[src/rtl/sdram_arbiter_if.sv]
// Bundle between the arbiter, its requesters and SDRAMBus.
// The master side drives requests and SDRAM responses; the slave side is the arbiter.
interface sdram_arbiter_if #(
   parameter int NUM_REQ = 5,
   parameter int ADDR_W  = 23,
   parameter int DATA_W  = 32
);
   localparam int ID_W = (NUM_REQ > 1) ? $clog2(NUM_REQ) : 1;

   logic [NUM_REQ-1:0]        req_read;
   logic [NUM_REQ-1:0]        req_write;
   logic [NUM_REQ*ADDR_W-1:0] req_addr;
   logic [NUM_REQ*DATA_W-1:0] req_writedata;
   logic [NUM_REQ-1:0]        req_finished;
   logic [DATA_W-1:0]         req_readdata;
   logic [NUM_REQ-1:0]        grant;
   logic                      sdram_read;
   logic                      sdram_write;
   logic [ADDR_W-1:0]         sdram_addr;
   logic [DATA_W-1:0]         sdram_writedata;
   logic [DATA_W-1:0]         sdram_readdata;
   logic                      sdram_finished;
   logic                      timeout_err;
   logic [ID_W-1:0]           timeout_id;

   modport master (
      output req_read, req_write, req_addr, req_writedata, sdram_readdata, sdram_finished,
      input  req_finished, req_readdata, grant, sdram_read, sdram_write, sdram_addr,
             sdram_writedata, timeout_err, timeout_id
   );

   modport slave (
      input  req_read, req_write, req_addr, req_writedata, sdram_readdata, sdram_finished,
      output req_finished, req_readdata, grant, sdram_read, sdram_write, sdram_addr,
             sdram_writedata, timeout_err, timeout_id
   );
endinterface

[src/rtl/sdram_arbiter.sv]
// Round-robin arbiter sharing one SDRAMBus port between NUM_REQ requesters,
// one transaction in flight, with a watchdog that aborts stuck accesses.
module sdram_arbiter #(
   parameter int NUM_REQ        = 5,
   parameter int ADDR_W         = 23,
   parameter int DATA_W         = 32,
   parameter int TIMEOUT_CYCLES = 1024,
   parameter int CNT_W          = 16
) (
   input  logic            i_clk,
   input  logic            i_rst,
   sdram_arbiter_if.slave  bus
);
   localparam int ID_W = (NUM_REQ > 1) ? $clog2(NUM_REQ) : 1;
   localparam logic [CNT_W-1:0] TO_LAST = CNT_W'((TIMEOUT_CYCLES > 0) ? TIMEOUT_CYCLES - 1 : 0);
   localparam logic [ID_W-1:0]  LAST_ID = ID_W'(NUM_REQ - 1);

   typedef enum logic [1:0] {IDLE, BUSY, RELEASE} state_e;

   state_e             state_q, state_d;
   logic [ID_W-1:0]    rr_last_q, rr_last_d;
   logic [NUM_REQ-1:0] grant_q, grant_d;
   logic               op_wr_q, op_wr_d;
   logic [ADDR_W-1:0]  addr_q, addr_d;
   logic [DATA_W-1:0]  wdata_q, wdata_d;
   logic [CNT_W-1:0]   cnt_q, cnt_d;
   logic               terr_q, terr_d;
   logic [ID_W-1:0]    tid_q, tid_d;

   logic [NUM_REQ-1:0] pend;
   logic [ID_W-1:0]    win;
   logic               win_wr;
   logic [ADDR_W-1:0]  win_addr;
   logic [DATA_W-1:0]  win_data;
   logic               busy, done, to_hit;
   int                 idx;

   assign pend   = bus.req_read | bus.req_write;
   assign busy   = (state_q == BUSY);
   assign done   = busy && bus.sdram_finished;
   // A completion landing on the last watchdog cycle wins over the abort.
   assign to_hit = busy && (TIMEOUT_CYCLES != 0) && (cnt_q == TO_LAST) && !bus.sdram_finished;

   // Descending scan so the nearest pending index after rr_last is the one kept.
   always_comb begin
      win      = rr_last_q;
      idx      = 0;
      win_wr   = 1'b0;
      win_addr = '0;
      win_data = '0;
      for (int k = NUM_REQ; k >= 1; k--) begin
         idx = (int'(rr_last_q) + k) % NUM_REQ;
         if (|(pend & (NUM_REQ'(1) << idx))) win = ID_W'(idx);
      end
      for (int i = 0; i < NUM_REQ; i++) begin
         if (win == ID_W'(i)) begin
            win_wr   = bus.req_write[i];
            win_addr = bus.req_addr[i*ADDR_W +: ADDR_W];
            win_data = bus.req_writedata[i*DATA_W +: DATA_W];
         end
      end
   end

   always_comb begin
      state_d   = state_q;
      rr_last_d = rr_last_q;
      grant_d   = grant_q;
      op_wr_d   = op_wr_q;
      addr_d    = addr_q;
      wdata_d   = wdata_q;
      cnt_d     = cnt_q;
      terr_d    = terr_q;
      tid_d     = tid_q;
      case (state_q)
         IDLE: begin
            if (|pend) begin
               state_d   = BUSY;
               rr_last_d = win;
               grant_d   = NUM_REQ'(1) << win;
               op_wr_d   = win_wr;
               addr_d    = win_addr;
               wdata_d   = win_data;
               cnt_d     = '0;
            end
         end
         BUSY: begin
            cnt_d = cnt_q + 1'b1;
            if (done || to_hit) begin
               state_d = RELEASE;
               cnt_d   = '0;
            end
            if (to_hit) begin
               terr_d = 1'b1;
               tid_d  = rr_last_q;
            end
         end
         RELEASE: state_d = IDLE;
         default: state_d = IDLE;
      endcase
   end

   always_ff @(posedge i_clk) begin
      if (i_rst) begin
         state_q   <= IDLE;
         rr_last_q <= LAST_ID;
         grant_q   <= '0;
         op_wr_q   <= 1'b0;
         addr_q    <= '0;
         wdata_q   <= '0;
         cnt_q     <= '0;
         terr_q    <= 1'b0;
         tid_q     <= '0;
      end else begin
         state_q   <= state_d;
         rr_last_q <= rr_last_d;
         grant_q   <= grant_d;
         op_wr_q   <= op_wr_d;
         addr_q    <= addr_d;
         wdata_q   <= wdata_d;
         cnt_q     <= cnt_d;
         terr_q    <= terr_d;
         tid_q     <= tid_d;
      end
   end

   assign bus.grant           = busy ? grant_q : '0;
   assign bus.sdram_read      = busy & ~op_wr_q;
   assign bus.sdram_write     = busy & op_wr_q;
   assign bus.sdram_addr      = busy ? addr_q : '0;
   assign bus.sdram_writedata = (busy && op_wr_q) ? wdata_q : '0;
   assign bus.req_finished    = (done || to_hit) ? grant_q : '0;
   assign bus.req_readdata    = done ? bus.sdram_readdata : '0;
   assign bus.timeout_err     = terr_q;
   assign bus.timeout_id      = tid_q;
endmodule

[src/flat_wrapper.sv]
// flat-port wrapper written by rule: the top's interface ports become plain ports
module sdram_arbiter_flat 
#(
   parameter int NUM_REQ        = 5,
   parameter int ADDR_W         = 23,
   parameter int DATA_W         = 32,
   parameter int TIMEOUT_CYCLES = 1024,
   parameter int CNT_W          = 16
)
  (i_clk, i_rst, bus_req_read, bus_req_write, bus_req_addr, bus_req_writedata, bus_sdram_readdata, bus_sdram_finished, bus_req_finished, bus_req_readdata, bus_grant, bus_sdram_read, bus_sdram_write, bus_sdram_addr, bus_sdram_writedata, bus_timeout_err, bus_timeout_id);
  sdram_arbiter_if #(.NUM_REQ(NUM_REQ), .ADDR_W(ADDR_W), .DATA_W(DATA_W)) bus_i ();
  input  logic i_clk;
  input  logic i_rst;
  input wire logic [$bits(bus_i.req_read)-1:0] bus_req_read;
  input wire logic [$bits(bus_i.req_write)-1:0] bus_req_write;
  input wire logic [$bits(bus_i.req_addr)-1:0] bus_req_addr;
  input wire logic [$bits(bus_i.req_writedata)-1:0] bus_req_writedata;
  input wire logic [$bits(bus_i.sdram_readdata)-1:0] bus_sdram_readdata;
  input wire logic [$bits(bus_i.sdram_finished)-1:0] bus_sdram_finished;
  output wire logic [$bits(bus_i.req_finished)-1:0] bus_req_finished;
  output wire logic [$bits(bus_i.req_readdata)-1:0] bus_req_readdata;
  output wire logic [$bits(bus_i.grant)-1:0] bus_grant;
  output wire logic [$bits(bus_i.sdram_read)-1:0] bus_sdram_read;
  output wire logic [$bits(bus_i.sdram_write)-1:0] bus_sdram_write;
  output wire logic [$bits(bus_i.sdram_addr)-1:0] bus_sdram_addr;
  output wire logic [$bits(bus_i.sdram_writedata)-1:0] bus_sdram_writedata;
  output wire logic [$bits(bus_i.timeout_err)-1:0] bus_timeout_err;
  output wire logic [$bits(bus_i.timeout_id)-1:0] bus_timeout_id;
  assign bus_i.req_read = bus_req_read;
  assign bus_i.req_write = bus_req_write;
  assign bus_i.req_addr = bus_req_addr;
  assign bus_i.req_writedata = bus_req_writedata;
  assign bus_i.sdram_readdata = bus_sdram_readdata;
  assign bus_i.sdram_finished = bus_sdram_finished;
  assign bus_req_finished = bus_i.req_finished;
  assign bus_req_readdata = bus_i.req_readdata;
  assign bus_grant = bus_i.grant;
  assign bus_sdram_read = bus_i.sdram_read;
  assign bus_sdram_write = bus_i.sdram_write;
  assign bus_sdram_addr = bus_i.sdram_addr;
  assign bus_sdram_writedata = bus_i.sdram_writedata;
  assign bus_timeout_err = bus_i.timeout_err;
  assign bus_timeout_id = bus_i.timeout_id;
  sdram_arbiter #(.NUM_REQ(NUM_REQ), .ADDR_W(ADDR_W), .DATA_W(DATA_W), .TIMEOUT_CYCLES(TIMEOUT_CYCLES), .CNT_W(CNT_W)) u_core (.i_clk(i_clk), .i_rst(i_rst), .bus(bus_i));
endmodule
[config.mk]
export PLATFORM = asap7
export DESIGN_NAME = sdram_arbiter_flat
export DESIGN_NICKNAME = d
export VERILOG_FILES = /design/src/rtl/sdram_arbiter_if.sv /design/src/rtl/sdram_arbiter.sv /design/src/flat_wrapper.sv
export SDC_FILE = /design/constraint.sdc
export NUM_CORES = 1
export LEC_CHECK = 0
export BUFFER_PORTS_ARGS = -buffer_cell BUFx2_ASAP7_75t_R
export CORE_MARGIN = 1.2
export CORE_UTILIZATION = 54
export CORNER = WC
export CTS_CLUSTER_DIAMETER = 20
export DETAILED_ROUTE_END_ITERATION = 6
export GPL_ROUTABILITY_DRIVEN = 0
export PLACE_DENSITY = 0.89
export SYNTH_ARGS = -nofsm -noshare
export SYNTH_HDL_FRONTEND = slang
export SYNTH_SLANG_ARGS = --single-unit
[constraint.sdc]
# times in ps, capacitances in fF
create_clock -name i_clk -period 2100 [get_ports i_clk]
set_input_delay 420 -clock i_clk [delete_from_list [all_inputs] [get_ports i_clk]]
set_output_delay 420 -clock i_clk [all_outputs]
set_load 0.5 [all_outputs]
==> results.md, run 1 <==
Status:
- The run finished with clean final reports.

Timing:
- The normalized max-slew margin is 15.0%.
- The maximum frequency from static timing analysis is 800 MHz.
- The number of endpoints failing setup at the final stage is 0.
- The total count of max-transition violations in the final report is 0.
- The final worst clock skew is 7.41 ps.
- Setup repair after global routing left no endpoint under its margin.
- The setup total negative slack is 0 ps.
- The final count of hold timing violations is 0.
- The clock period minus final worst setup slack is 1250 ps.
- Of the available clock period, the critical path in the final layout requires 59.5%.
- The actual slew at the worst max-slew pin is 272 ps.

Clock tree:
- Post-CTS timing repair inserted 0 buffers for setup.
- The CTS tree is built.
- The post-cts sizing count is 0.
- Counting every sink on the clock net gives 86.
- Clock tree synthesis selected as its root buffer the cell BUFx4.
- The later pin in the worst-skew pair is clocked with a latency of 97 ps.
- The number of hold buffers added after CTS was 0.
- After clock tree synthesis, the clock-pin slew on the worst setup and hold paths is 43 ps.
- The total CTS buffers is 9.
- The clock passes through at most 2 buffers.
- The deepest level of the CTS H-tree is 3.

Routing:
- Wires add up to 3.93 mm.
- The number of vias per cell after detailed routing is 8.68.
- The detail route stage leaves a number of antenna-violating nets equal to 0.
- After detailed routing, the number of remaining DRC violations is 0.
- The detailed-route wire length per cell is 2.93 um.
- The detailed router placed 11600 vias in this run.
- The iteration-0 DRC count of the detailed router is 392.
- The first-pass detailed-route iteration total is 6.

Die:
- The die area is 295 um2.
- The chip height is 17.2 um.
- 423 I/O pins were placed.
- The die is 17.2 um wide.
- The total core area is 214 um2.
- The cell row count is 54.
- Once the floorplan was initialized, standard cells occupied 55.0% of the core.

Global route:
- The maximum number of pins on one net before global-route repair is 113.
- The global-route wire length before repair is 5.83 mm.
- The number of global-route vias before repair is 10700.
- After global routing the overflow that remains totals 0.
- In the global route stage, overall resource usage came out at 15.3%.

Synthesis:
- After synthesis, the mean cell area works out to 0.130 um2.
- Sequential elements use 21.3% of the synthesized area.
- For this run, the number of Yosys warnings is 1.
- The synthesized netlist cell count is 904.
- After synthesis, the cell types taking the most area are DFFHQNx1 21%, AOI221x1 20%, AOI211x1 8.6%.
- The synthesized area is 118 um2.
- The most area-hungry cell type in the Yosys netlist is DFFHQNx1.
- Counting flops and latches in the post-synthesis netlist gives 86.
- The number of unique standard cell types used by synthesis is 33.
- The synthesized netlist net count is 1224.
- The fraction of post-synthesis cell area in the top cell type by area is 21.3%.

Power:
- In this run the static leakage power is 1.60 uW.
- The power per cell area is 2940 nW/um2.
- IR analysis of the VDD net gives a maximum drop of 2.42 mV.
- The post-route total power is 430 uW.

Critical path:
- The largest individual stage delay along the critical path comes from the cell AND5x1.
- The end of the critical path is bus_req_finished[4].
- The highest fanout seen on the critical path is 35.
- The timing startpoint of the critical path is bus_sdram_finished.
- Traced cell by cell, the critical path runs through BUFx2, INVx1, AND5x1, AND5x1, AOI21x1, NOR2x1, BUFx2.
- The launch instance of the worst register-to-register path is u_core.rr_last_q[0]$_SDFFE_PP0P_.
- The endpoint identified for the worst register-to-register timing path is u_core.wdata_q[7]$_SDFFE_PP0P_.
- For the worst setup path, the data required time is 1680 ps.
- STA classifies the critical path endpoint as an output pin.
- Measured in cells, the most critical reg-to-reg path has a length of 10.
- For flop-to-flop paths, the worst setup slack is 1011 ps.
- On the worst path, the slowest cell contributes a delay of 107 ps.
- STA classifies the critical path startpoint as an input pin.
- The class of the most critical setup path is in2out.
- The data arrival time of the critical path is 830 ps.

Flow run:
- The tool flagged a number of max-cap violations equal to 0.

Final layout:
- The share of post-route cells with drive strength above 1 is 46.4%.
- From synthesis to final layout, the design area changed by 24.1%.
- The final layout contains 1545 nets.
- The number of fill cells is 1068.
- 0 antenna diodes ended up in the layout.

Placement:
- After legalization and detailed placement, the total HPWL measured 2.93 mm.
- The count of buffers inserted at the top-level ports is 422.

Hold path:
- In this run the worst hold path is classified as reg2reg.
-- synth_stat cells --
| library cell | count |
|---|---|
| XNOR2x2 | 1 |
| AOI211x1 | 58 |
| BUFx3 | 2 |
| OA22x2 | 1 |
| AOI221x1 | 113 |
| OR2x2 | 15 |
| OA211x2 | 8 |
| AOI21x1 | 6 |
| XOR2x2 | 7 |
| BUFx6f | 3 |
| OAI21x1 | 9 |
| NAND2x1 | 19 |
| OR4x1 | 8 |
| INVx1 | 15 |
| AOI22x1 | 6 |
| AO21x1 | 9 |
| AO211x2 | 1 |
| AND4x1 | 62 |
| BUFx2 | 123 |
| AO32x1 | 5 |
| OA21x2 | 6 |
| BUFx4f | 1 |
| INVx2 | 1 |
| NAND3x1 | 2 |
| NOR2x1 | 75 |
| DFFHQNx1 | 86 |
| AND5x1 | 58 |
| AND2x2 | 75 |
| AND3x1 | 106 |
| AO222x2 | 1 |
| OR3x1 | 18 |
| XNOR2x1 | 1 |
| AO221x1 | 3 |
-- cell type report --
type | instances | area [um2] | share of cell area [%]
tap | 108 | 3.15 | 2.15
sequential | 86 | 25.1 | 17.1
timing repair buffer | 439 | 32.9 | 22.5
clock buffer | 12 | 1.68 | 1.15
inverter | 16 | 0.714 | 0.488
clock inverter | 4 | 0.408 | 0.279
multi-input combinational | 673 | 82.4 | 56.3
-- where the power goes --
part | switching [uW] | leakage, uW | internal (uW) | total, uW
clock | 15.0 | 0.0380 | 13.0 | 28.0
combinational | 195 | 1.32 | 136 | 333
sequential | 10.9 | 0.237 | 58.8 | 69.9
-- cells by family after synthesis --
family,share of synthesized area [%]
XOR/XNOR,1.24
buffers and inverters,8.83
AND/OR/NAND/NOR,34.9
AO/OA/AOI/OAI,33.7
flip-flops,21.3
-- worst min-delay path by stage --
| stage | from | to | slack, ps | depth (start not counted) |
|---|---|---|---|---|
| 3_5_place_dp | u_core.addr_q[19]$_SDFFE_PP0P_ | u_core.addr_q[19]$_SDFFE_PP0P_ | 92 | 1 |
| 3_3_place_gp | u_core.addr_q[5]$_SDFFE_PP0P_ | u_core.addr_q[5]$_SDFFE_PP0P_ | 93 | 1 |
| 6_report | u_core.addr_q[19]$_SDFFE_PP0P_ | u_core.addr_q[19]$_SDFFE_PP0P_ | 93 | 1 |
| 5_1_grt | u_core.addr_q[22]$_SDFFE_PP0P_ | u_core.addr_q[22]$_SDFFE_PP0P_ | 96 | 1 |
| 4_1_cts | u_core.addr_q[19]$_SDFFE_PP0P_ | u_core.addr_q[19]$_SDFFE_PP0P_ | 94 | 1 |
| 2_1_floorplan | u_core.wdata_q[10]$_SDFFE_PP0P_ | u_core.wdata_q[10]$_SDFFE_PP0P_ | 90 | 1 |
-- layer usage --
layer,GRT usage [%],part of all wire (%),routed length (um),up-vias
M7,0,0,0,-
M6,0,0,0,0
M5,8.48,9.1,356,2
M4,7.83,17,653,302
M3,28.6,44,1750,1219
M2,30.6,30,1170,5896
M1,-,-,-,4196
-- cell usage in the layout, fill, tap and decap left out, types with 2 or more instances in the layout --
master / instances
AND3x1: 106
OR3x1: 18
OA211x2: 8
INVx6: 2
AO221x1: 3
BUFx5: 5
NOR2x1: 75
BUFx24: 2
AOI21x1: 6
AND5x1: 58
OR2x2: 15
BUFx2: 427
AOI211x1: 58
AOI221x1: 113
BUFx4: 9
NAND3x1: 2
XOR2x2: 7
NAND2x1: 19
OAI21x1: 9
INVx1: 15
AO21x1: 9
OA21x2: 6
OR4x1: 8
DFFHQNx1: 86
BUFx3: 5
AOI22x1: 6
AO32x1: 5
AND2x2: 75
AND4x1: 62
-- state kept, by name, indices dropped and copies added (netlist names), 2 cells and up --
register	flops
u_core.cnt_q	16
u_core.bus.timeout_id	3
u_core.grant_q	5
u_core.rr_last_q	3
u_core.state_q	2
u_core.addr_q	23
u_core.wdata_q	32
-- stage by stage --
| step | setup slack [ps] | area [um2] | hold slack [ps] | utilization (%) | cells |
|---|---|---|---|---|---|
| after floorplan | 970 | 118 | 89.9 | - | 904 |
| after global placement | 855 | 143 | 93.2 | 67.0 | 1320 |
| after detailed placement | 843 | 143 | 91.9 | 67.0 | 1320 |
| after CTS | 852 | 146 | 93.9 | 68.0 | 1336 |
| after global routing | 832 | 146 | 95.8 | 68.3 | 1338 |
| final | 850 | 146 | 93.3 | 68.3 | 1338 |
-- critical path: cells and delay by family --
kind | cells | cell delay [ps]
AND/OR/NAND/NOR | 3 | 196
buffers and inverters | 3 | 141
AO/OA/AOI/OAI | 1 | 69
Note: power is estimated with default switching activity, not from simulation.
==> inputs of run 2 (changes only) <==
- CORE_UTILIZATION: 54 -> 50
- PLACE_DENSITY: 0.89 -> 0.84
- clock period: 2100 -> 1251 ps (I/O delays scaled with it)
==> run 2 against run 1 <==
  * The flow now finishes with violations (max-slew violations)
  * Critical path depth grew 5
  * Combinational power increased by 66%
  * Count of clock-buffer cells in the layout decreased by 2
  * Largest cell class unchanged
  * Cell count grew 0.30%
  * Critical endpoint is now u_core.wdata_q[0]$_SDFFE_PP0P_
==> results.md, run 2 (synthesis results as in run 1) <==
Routing:
- The remaining number of nets flagged by the antenna check after routing is 0.
- The number of vias per cell after detailed routing is 8.63.
- Dividing the detail-routed wire length by the instance count gives 2.89 um.
- For this block, the via count after detailed routing is 11600.
- For this run, design rule violations remaining after detail routing come to 0.
- The first routing iteration left 231 violations.
- The first-pass detailed-route iteration total is 4.
- For this block, the routed nets add up to 3.88 mm of wire.

Placement:
- Detailed placement finished with a half-perimeter wire length of 2.86 mm.
- The area of placed instances is 144 um2.
- The placed instance count is 1326.
- The count of buffers inserted at the top-level ports is 422.

Hold path:
- The tightest min-delay check is of the reg2reg type.

Timing:
- Across the routed clock network, the largest skew measured is 6.78 ps.
- Adding up every negative setup slack in the final design gives 0 ps.
- The maximum frequency from static timing analysis is 943 MHz.
- Setup violations remaining at the end of the flow were counted as 0.
- The clock period minus final worst setup slack is 1061 ps.
- The final period utilization is 84.8%.
- The total count of max-transition violations in the final report is 52.
- The normalized max-slew margin is -5.92%.
- For the pin with the worst max-slew slack, the measured transition is 339 ps.
- Setup repair after global routing left no endpoint under its margin.
- The final count of hold timing violations is 0.

Clock tree:
- The number of setup buffers added after CTS is 0.
- Clock tree synthesis found a total of 86 sinks.
- In this run, CTS created clock tree buffers numbering 9.
- After clock tree synthesis, the flow added hold-fix buffers numbering 0.
- The source-to-sink clock delay at the later pin of the worst-skew pair is 97 ps.
- The maximum clock insertion buffer count is 2.
- The buffer cell driving the clock tree root is BUFx4.
- The clock transition at the registers of the reported paths is 46 ps.
- The CTS tree is built.
- The H-tree was split into 3 levels.
- In this run, post-CTS repair resized a total of 0 instances.

Final layout:
- The top cell types in the final layout, fill and taps aside, are 429 x BUFx2, 113 x AOI221x1, 106 x AND3x1, 86 x DFFHQNx1.
- Of the cells placed in the final design, the portion with a size suffix greater than 1 is 46.4%.
- The area growth from synthesis to layout is 23.7%.
- The count of inserted antenna diode cells is 0.
- The flip-flop count of the largest register, all copies and words added is 32.
- The library cell used most frequently in the layout, excluding fill and tap cells, is BUFx2.
- Once layout is done, the placed cells without fillers occupy 146 um2.
- The final layout contains 1545 nets.
- The register name with the most flops is u_core.wdata_q.
- Measured on the finished design, the core utilization comes to 63.1%.
- The largest registers in the layout are u_core.wdata_q: 32 flops, u_core.addr_q: 23 flops, u_core.cnt_q: 16 flops.
- Once layout is complete, the cells apart from fillers number 1342.

Global route:
- The number of global-route vias before repair is 10600.
- Entering global routing, the biggest net connects 114 pins.
- The first global-routing pass estimated 5.81 mm of wire.
- The global routing usage summed across all routing layers is 14.1%.
- Summed over all layers, the global routing overflow is 0.

Power:
- The clock network is responsible for 5.9% of the overall power.
- The switching power is 370 uW.
- The design draws 711 uW.
- The internal portion of the total power is 339 uW.
- The combinational share of power is 77.6%.
- For this design the ratio of total power to cell area is 4880 nW/um2.
- The switching part of the total power is 52.1%.
- The peak supply drop is 3.46 mV.
- For this design the static power due to leakage is 1.57 uW.
- The share of total power dissipated in sequential elements is 16.5%.

Critical path:
- The category of the worst setup path launch point is a register.
- The class of the most critical setup path is reg2reg.
- The endpoint kind of the worst setup timing path is a register.
- The critical path data required time is 1322 ps.
- The highest fanout seen on the critical path is 113.
- The data arrival time of the critical path is 1131 ps.

Flow run:
- Max-cap violations in this run came to 0.

Die:
- Measured along the y axis, the die boundary spans 17.8 um.
- The core region is 231 um2.
- The width of the chip is 17.8 um.
- The die area is 315 um2.
- The cell row count is 56.
- The boundary pin count is 423.
- Once the floorplan was initialized, standard cells occupied 51.0% of the core.

Status:
- The final reports fail on max-slew violations.
- The run finished, with violations left.
## run 2: power by group through the flow
stage / clock (uW) / sequential (uW) / combinational (uW)
finish: 42.0 / 117 / 552
global route: 44.3 / 118 / 576
CTS: 42.0 / 117 / 544
detailed placement: 0 / 120 / 543
global placement: 0 / 120 / 538
floorplan: 0 / 115 / 508
## run 2: layout make-up
type	count	area, um2
clock buffer	10	1.12
multi-input combinational	673	82.4
tap	112	3.27
fill	1180	85.2
timing repair buffer	439	32.4
clock inverter	6	0.846
sequential	86	25.1
inverter	16	0.714
## run 2: stage by stage
step | hold WS (ps) | setup WS (ps)
3_3_place_gp | 93.1 | 248
2_1_floorplan | 89.9 | 432
4_1_cts | 94.1 | 263
6_report | 93.5 | 190
3_5_place_dp | 92.0 | 237
5_1_grt | 96.2 | 193
## run 2: critical path, cell delays in order (launching register included)
cell and delay [ps]:
DFFHQNx1 152, INVx1 86, AND3x1 66, AO222x2 74, AO221x1 55, INVx1 25
AND3x1 44, OAI21x1 24, BUFx6f 54, NAND2x1 84, BUFx6f 75, AOI211x1 78
AOI221x1 34
## run 2: path summary, 6_finish.rpt
check	start	end	slack, ps	cells after the start
hold / removal	u_core.wdata_q[8]$_SDFFE_PP0P_	u_core.wdata_q[8]$_SDFFE_PP0P_	94	1
setup / recovery	u_core.rr_last_q[0]$_SDFFE_PP0P_	u_core.wdata_q[0]$_SDFFE_PP0P_	190	12
setup reg to reg	u_core.rr_last_q[0]$_SDFFE_PP0P_	u_core.wdata_q[0]$_SDFFE_PP0P_	190	12
hold reg to reg	u_core.wdata_q[8]$_SDFFE_PP0P_	u_core.wdata_q[8]$_SDFFE_PP0P_	94	1
## run 2: metal layers
metal  up-vias  routed length [um]  GRT usage (%)
M7           -                   0              0
M6           0                   0              0
M5           0                 327           7.33
M4         281                 644           6.42
M3        1214                1690           25.6
M2        5889                1220           30.5
M1        4196                   -              -
==> inputs of run 3 (changes only) <==
- ABC_AREA: unset -> 1
- CORE_UTILIZATION: 50 -> 46
- PLACE_DENSITY: 0.84 -> 0.8
- clock period: 1251 -> 890 ps (I/O delays scaled with it)
==> run 3 against run 2 <==
  * The run now ends clean
  * Sequential share of layout area down 1.7 points
  * First-iteration DRC count down 23%
  * Global-route usage down 1.9 points
  * Worst hold slack worse by 6.2 ps
  * Clock skew down 0.91 ps
  * Fmax up 30%
  * Critical path type unchanged
  * Highest routed layer is now M6
==> results.md, run 3 <==
Critical path:
- Broken down by cell family, the worst path's largest delay share belongs to compound AO/OA/AOI/OAI gates.
- The signal on the critical path passes through INVx3, OAI21x1, NAND2x2, NOR2x1, NOR2x1, NAND2x2, INVx2, NAND2x1, AOI21x1, OAI21x1, AOI21x1, INVx11, NAND2x1, BUFx6f, OAI21x1, AOI21x1.
- The class of the most critical setup path is reg2reg.
- The worst register-to-register path ends at u_core.wdata_q[14]$_SDFFE_PP0P_.
- The worst path buffer plus inverter count is 4.
- The worst setup path is launched from a register.
- STA puts the critical path data required time at 964 ps.
- The data arrival time of the critical path is 891 ps.
- The worst setup path is captured at a register.
- The critical-path cell with the highest stage delay is DFFHQNx1.
- The highest fanout seen on the critical path is 39.
- The launch instance of the worst register-to-register path is u_core.rr_last_q[1]$_SDFFE_PP0P_.
- In this design, the stage delay of the slowest critical-path cell is 150 ps.
- In this run the register-to-register setup slack is 73 ps.
- The number of cells on the worst reg-to-reg path is 16.

Routing:
- The detail route stage leaves a number of antenna-violating nets equal to 0.
- In the final routing, the length of wire on M2 measures 1.27 mm.
- The final route contains 11800 vias.
- After detailed routing, the number of remaining DRC violations is 0.
- The first routing iteration left 178 violations.
- The M4 wirelength from detailed routing is 650 um.
- After detailed routing, the number of vias per cell comes to 7.09.
- The detailed-route wire length per cell is 2.32 um.
- The total wire length is 3.88 mm.
- Wire segments on M3 add up to 1.67 mm in the final route.
- The first detailed-routing pass took 3 iterations.

Timing:
- The setup total negative slack is 0 ps.
- The maximum frequency from static timing analysis is 1220 MHz.
- On the final layout, the worst clock skew is 5.87 ps.
- The final count of hold timing violations is 0.
- The clock period minus final worst setup slack is 817 ps.
- At the pin with the least slew margin, the transition time is 210 ps.
- Setup repair after global routing left no endpoint under its margin.
- In the finished design, the share of the clock period the worst path needs comes to 91.8%.
- Final hold analysis gives a worst-case slack of 87.4 ps.
- The normalized max-slew margin is 34.3%.
- Setup violations remaining at the end of the flow were counted as 0.
- The total count of max-transition violations in the final report is 0.

Final layout:
- The largest registers in the layout are u_core.wdata_q: 32 flops, u_core.addr_q: 23 flops, u_core.cnt_q: 16 flops.
- The number of antenna diodes in the final layout is 0.
- The net total in the final layout is 1861.
- The most common cell after layout, fill and taps aside is BUFx2.
- The flip-flop count of the largest register, all copies and words added is 32.
- The share of post-route cells with drive strength above 1 is 37.5%.
- The area growth from synthesis to layout is 23.4%.
- After filler insertion, the fill cell instance count of the layout stands at 1545.
- In the layout the commonest cells are 439 x BUFx2, 137 x INVx1, 136 x AND3x1, 130 x OAI21x1, 120 x NOR2x1.
- The finished cells cover 162 um2.
- The register name with the most flops is u_core.wdata_q.

Synthesis:
- The cell with the most instances after synthesis is INVx1.
- The cell count after synthesis came out at 1177.
- The fraction of synthesis flops using an asynchronous set or reset pin is 0%.
- The most area-hungry cell type in the Yosys netlist is DFFHQNx1.
- The combinational family with the most area after synthesis is simple AND/OR/NAND/NOR gates.
- When the netlist entered floorplanning its net count stood at 1497.
- The post-synthesis area per instance is 0.112 um2.
- The synthesized netlist devotes 24.9% of its cell area to compound gates.
- After Yosys synthesis, and, or, nand and nor cells account for 43.4% of the synthesized area.
- For this run, the number of Yosys warnings is 1.
- The number of different library cells used by synthesis comes to 33.
- The post-synthesis sequential area ratio is 19.1%.
- Of the total synthesized cell area, the portion taken by XOR and XNOR cells is 0.744%.
- The synthesized area is 131 um2.
- After synthesis, the cell types taking the most area are DFFHQNx1 19%, NAND3x1 14%, OAI21x1 12%.
- After synthesis the netlist holds a flip-flop and latch count of 86.
- The most instantiated flip-flop cell in the synthesis netlist is DFFHQNx1.
- Of the total synthesized cell area, the portion taken by full adders, half adders and majority gates is 0%.
- Ranked by instance count, the synthesized netlist is headed by 140 x INVx1, 136 x AND3x1, 130 x OAI21x1.
- In this run the biggest area consumer among cell types represents 19.1% of the synthesized area.

Clock tree:
- The count of hold-fix buffers inserted at cts is 0.
- The H-tree was split into 3 levels.
- The source-to-sink clock delay at the later pin of the worst-skew pair is 94 ps.
- The number of clock buffers added by TritonCTS is 9.
- TritonCTS built the clock tree.
- The tree is rooted in a BUFx4.
- The clock transition at the registers of the reported paths is 40 ps.
- The maximum clock insertion buffer count is 2.
- The number of sinks handled by clock tree synthesis is 86.
- In this run, post-CTS repair resized a total of 0 instances.
- The number of post-CTS setup repair buffers is 0.

Hold path:
- The launch point of the worst hold path is u_core.cnt_q[9]$_SDFFE_PP0P_.
- The worst-case hold path end point is u_core.cnt_q[9]$_SDFFE_PP0P_.
- In this run the worst hold path is classified as reg2reg.
- The number of cells traversed by the worst hold path is 1.

Global route:
- The global-route wire length before repair is 5.79 mm.
- Entering global routing, the biggest net connects 68 pins.
- The total overflow reported by the global router is 0.
- Global routing consumed, over all layers together, 12.2% of the routing resources.
- The number of global-route vias before repair is 11400.

Placement:
- The area of placed instances is 160 um2.
- The detailed placer's ending HPWL is 3.11 mm.
- The count of buffers inserted at the top-level ports is 422.

Die:
- Row generation in the floorplan step produced 62 rows.
- 423 I/O pins were placed.
- The total core area is 282 um2.
- The initial core utilization is 46.6%.
- The floorplan step defined a die boundary enclosing 372 um2.
- The die is 19.3 um wide.
- The chip height is 19.3 um.

Flow run:
- The max-cap check violation count is 0.

Status:
- The flow ran to the end, and the final reports show no timing, DRC or antenna violations.
-- run 3: worst max-delay path by stage --
stage,from,endpoint,slack (ps),cells after the start
6_report,u_core.rr_last_q[1]$_SDFFE_PP0P_,u_core.wdata_q[14]$_SDFFE_PP0P_,73,16
3_5_place_dp,bus_req_write[4],u_core.wdata_q[5]$_SDFFE_PP0P_,75,17
4_1_cts,u_core.rr_last_q[1]$_SDFFE_PP0P_,u_core.addr_q[3]$_SDFFE_PP0P_,87,16
5_1_grt,u_core.rr_last_q[1]$_SDFFE_PP0P_,u_core.addr_q[13]$_SDFFE_PP0P_,47,16
2_1_floorplan,bus_req_write[4],u_core.wdata_q[13]$_SDFFE_PP0P_,197,17
3_3_place_gp,bus_req_write[4],u_core.wdata_q[5]$_SDFFE_PP0P_,82,17
-- run 3: per-stage QoR --
stage | utilization [%] | instances | setup slack [ps]
5_1_grt | 57.5 | 1669 | 46.6
3_5_place_dp | 56.6 | 1654 | 75.2
6_report | 57.5 | 1669 | 73.1
3_3_place_gp | 56.6 | 1654 | 82.4
2_1_floorplan | - | 1177 | 197
4_1_cts | 57.5 | 1669 | 87.0
-- run 3: cell type report --
cell class	count	area, um2	area share [%]
clock buffers	15	2.35	1.45
inverters	146	6.71	4.14
multi-input cells	846	90.7	55.9
flip-flops and latches	86	25.1	15.5
well taps	124	3.62	2.23
repair buffers	452	33.7	20.8
-- run 3: per-layer routing --
metal / part of all wire, % / vias up / global-route usage, %
M3: 43 / 951 / 22.5
M6: 0.10 / 0 / 0
M2: 33 / 6054 / 25.4
M1: - / 4597 / -
M5: 7.4 / 4 / 4.92
M7: 0 / - / 0
M4: 17 / 221 / 7.37
-- run 3: cells by family after synthesis --
family                    Yosys count
and+or+nand+nor                   543
DFF                                86
buffers and inverters             245
AOI/OAI and AO/OA                 297
xor gates and xnor gates            6
Power of run 3 is not shown: default switching activity piles up to over one toggle a cycle in this logic, so the estimate is an artifact.
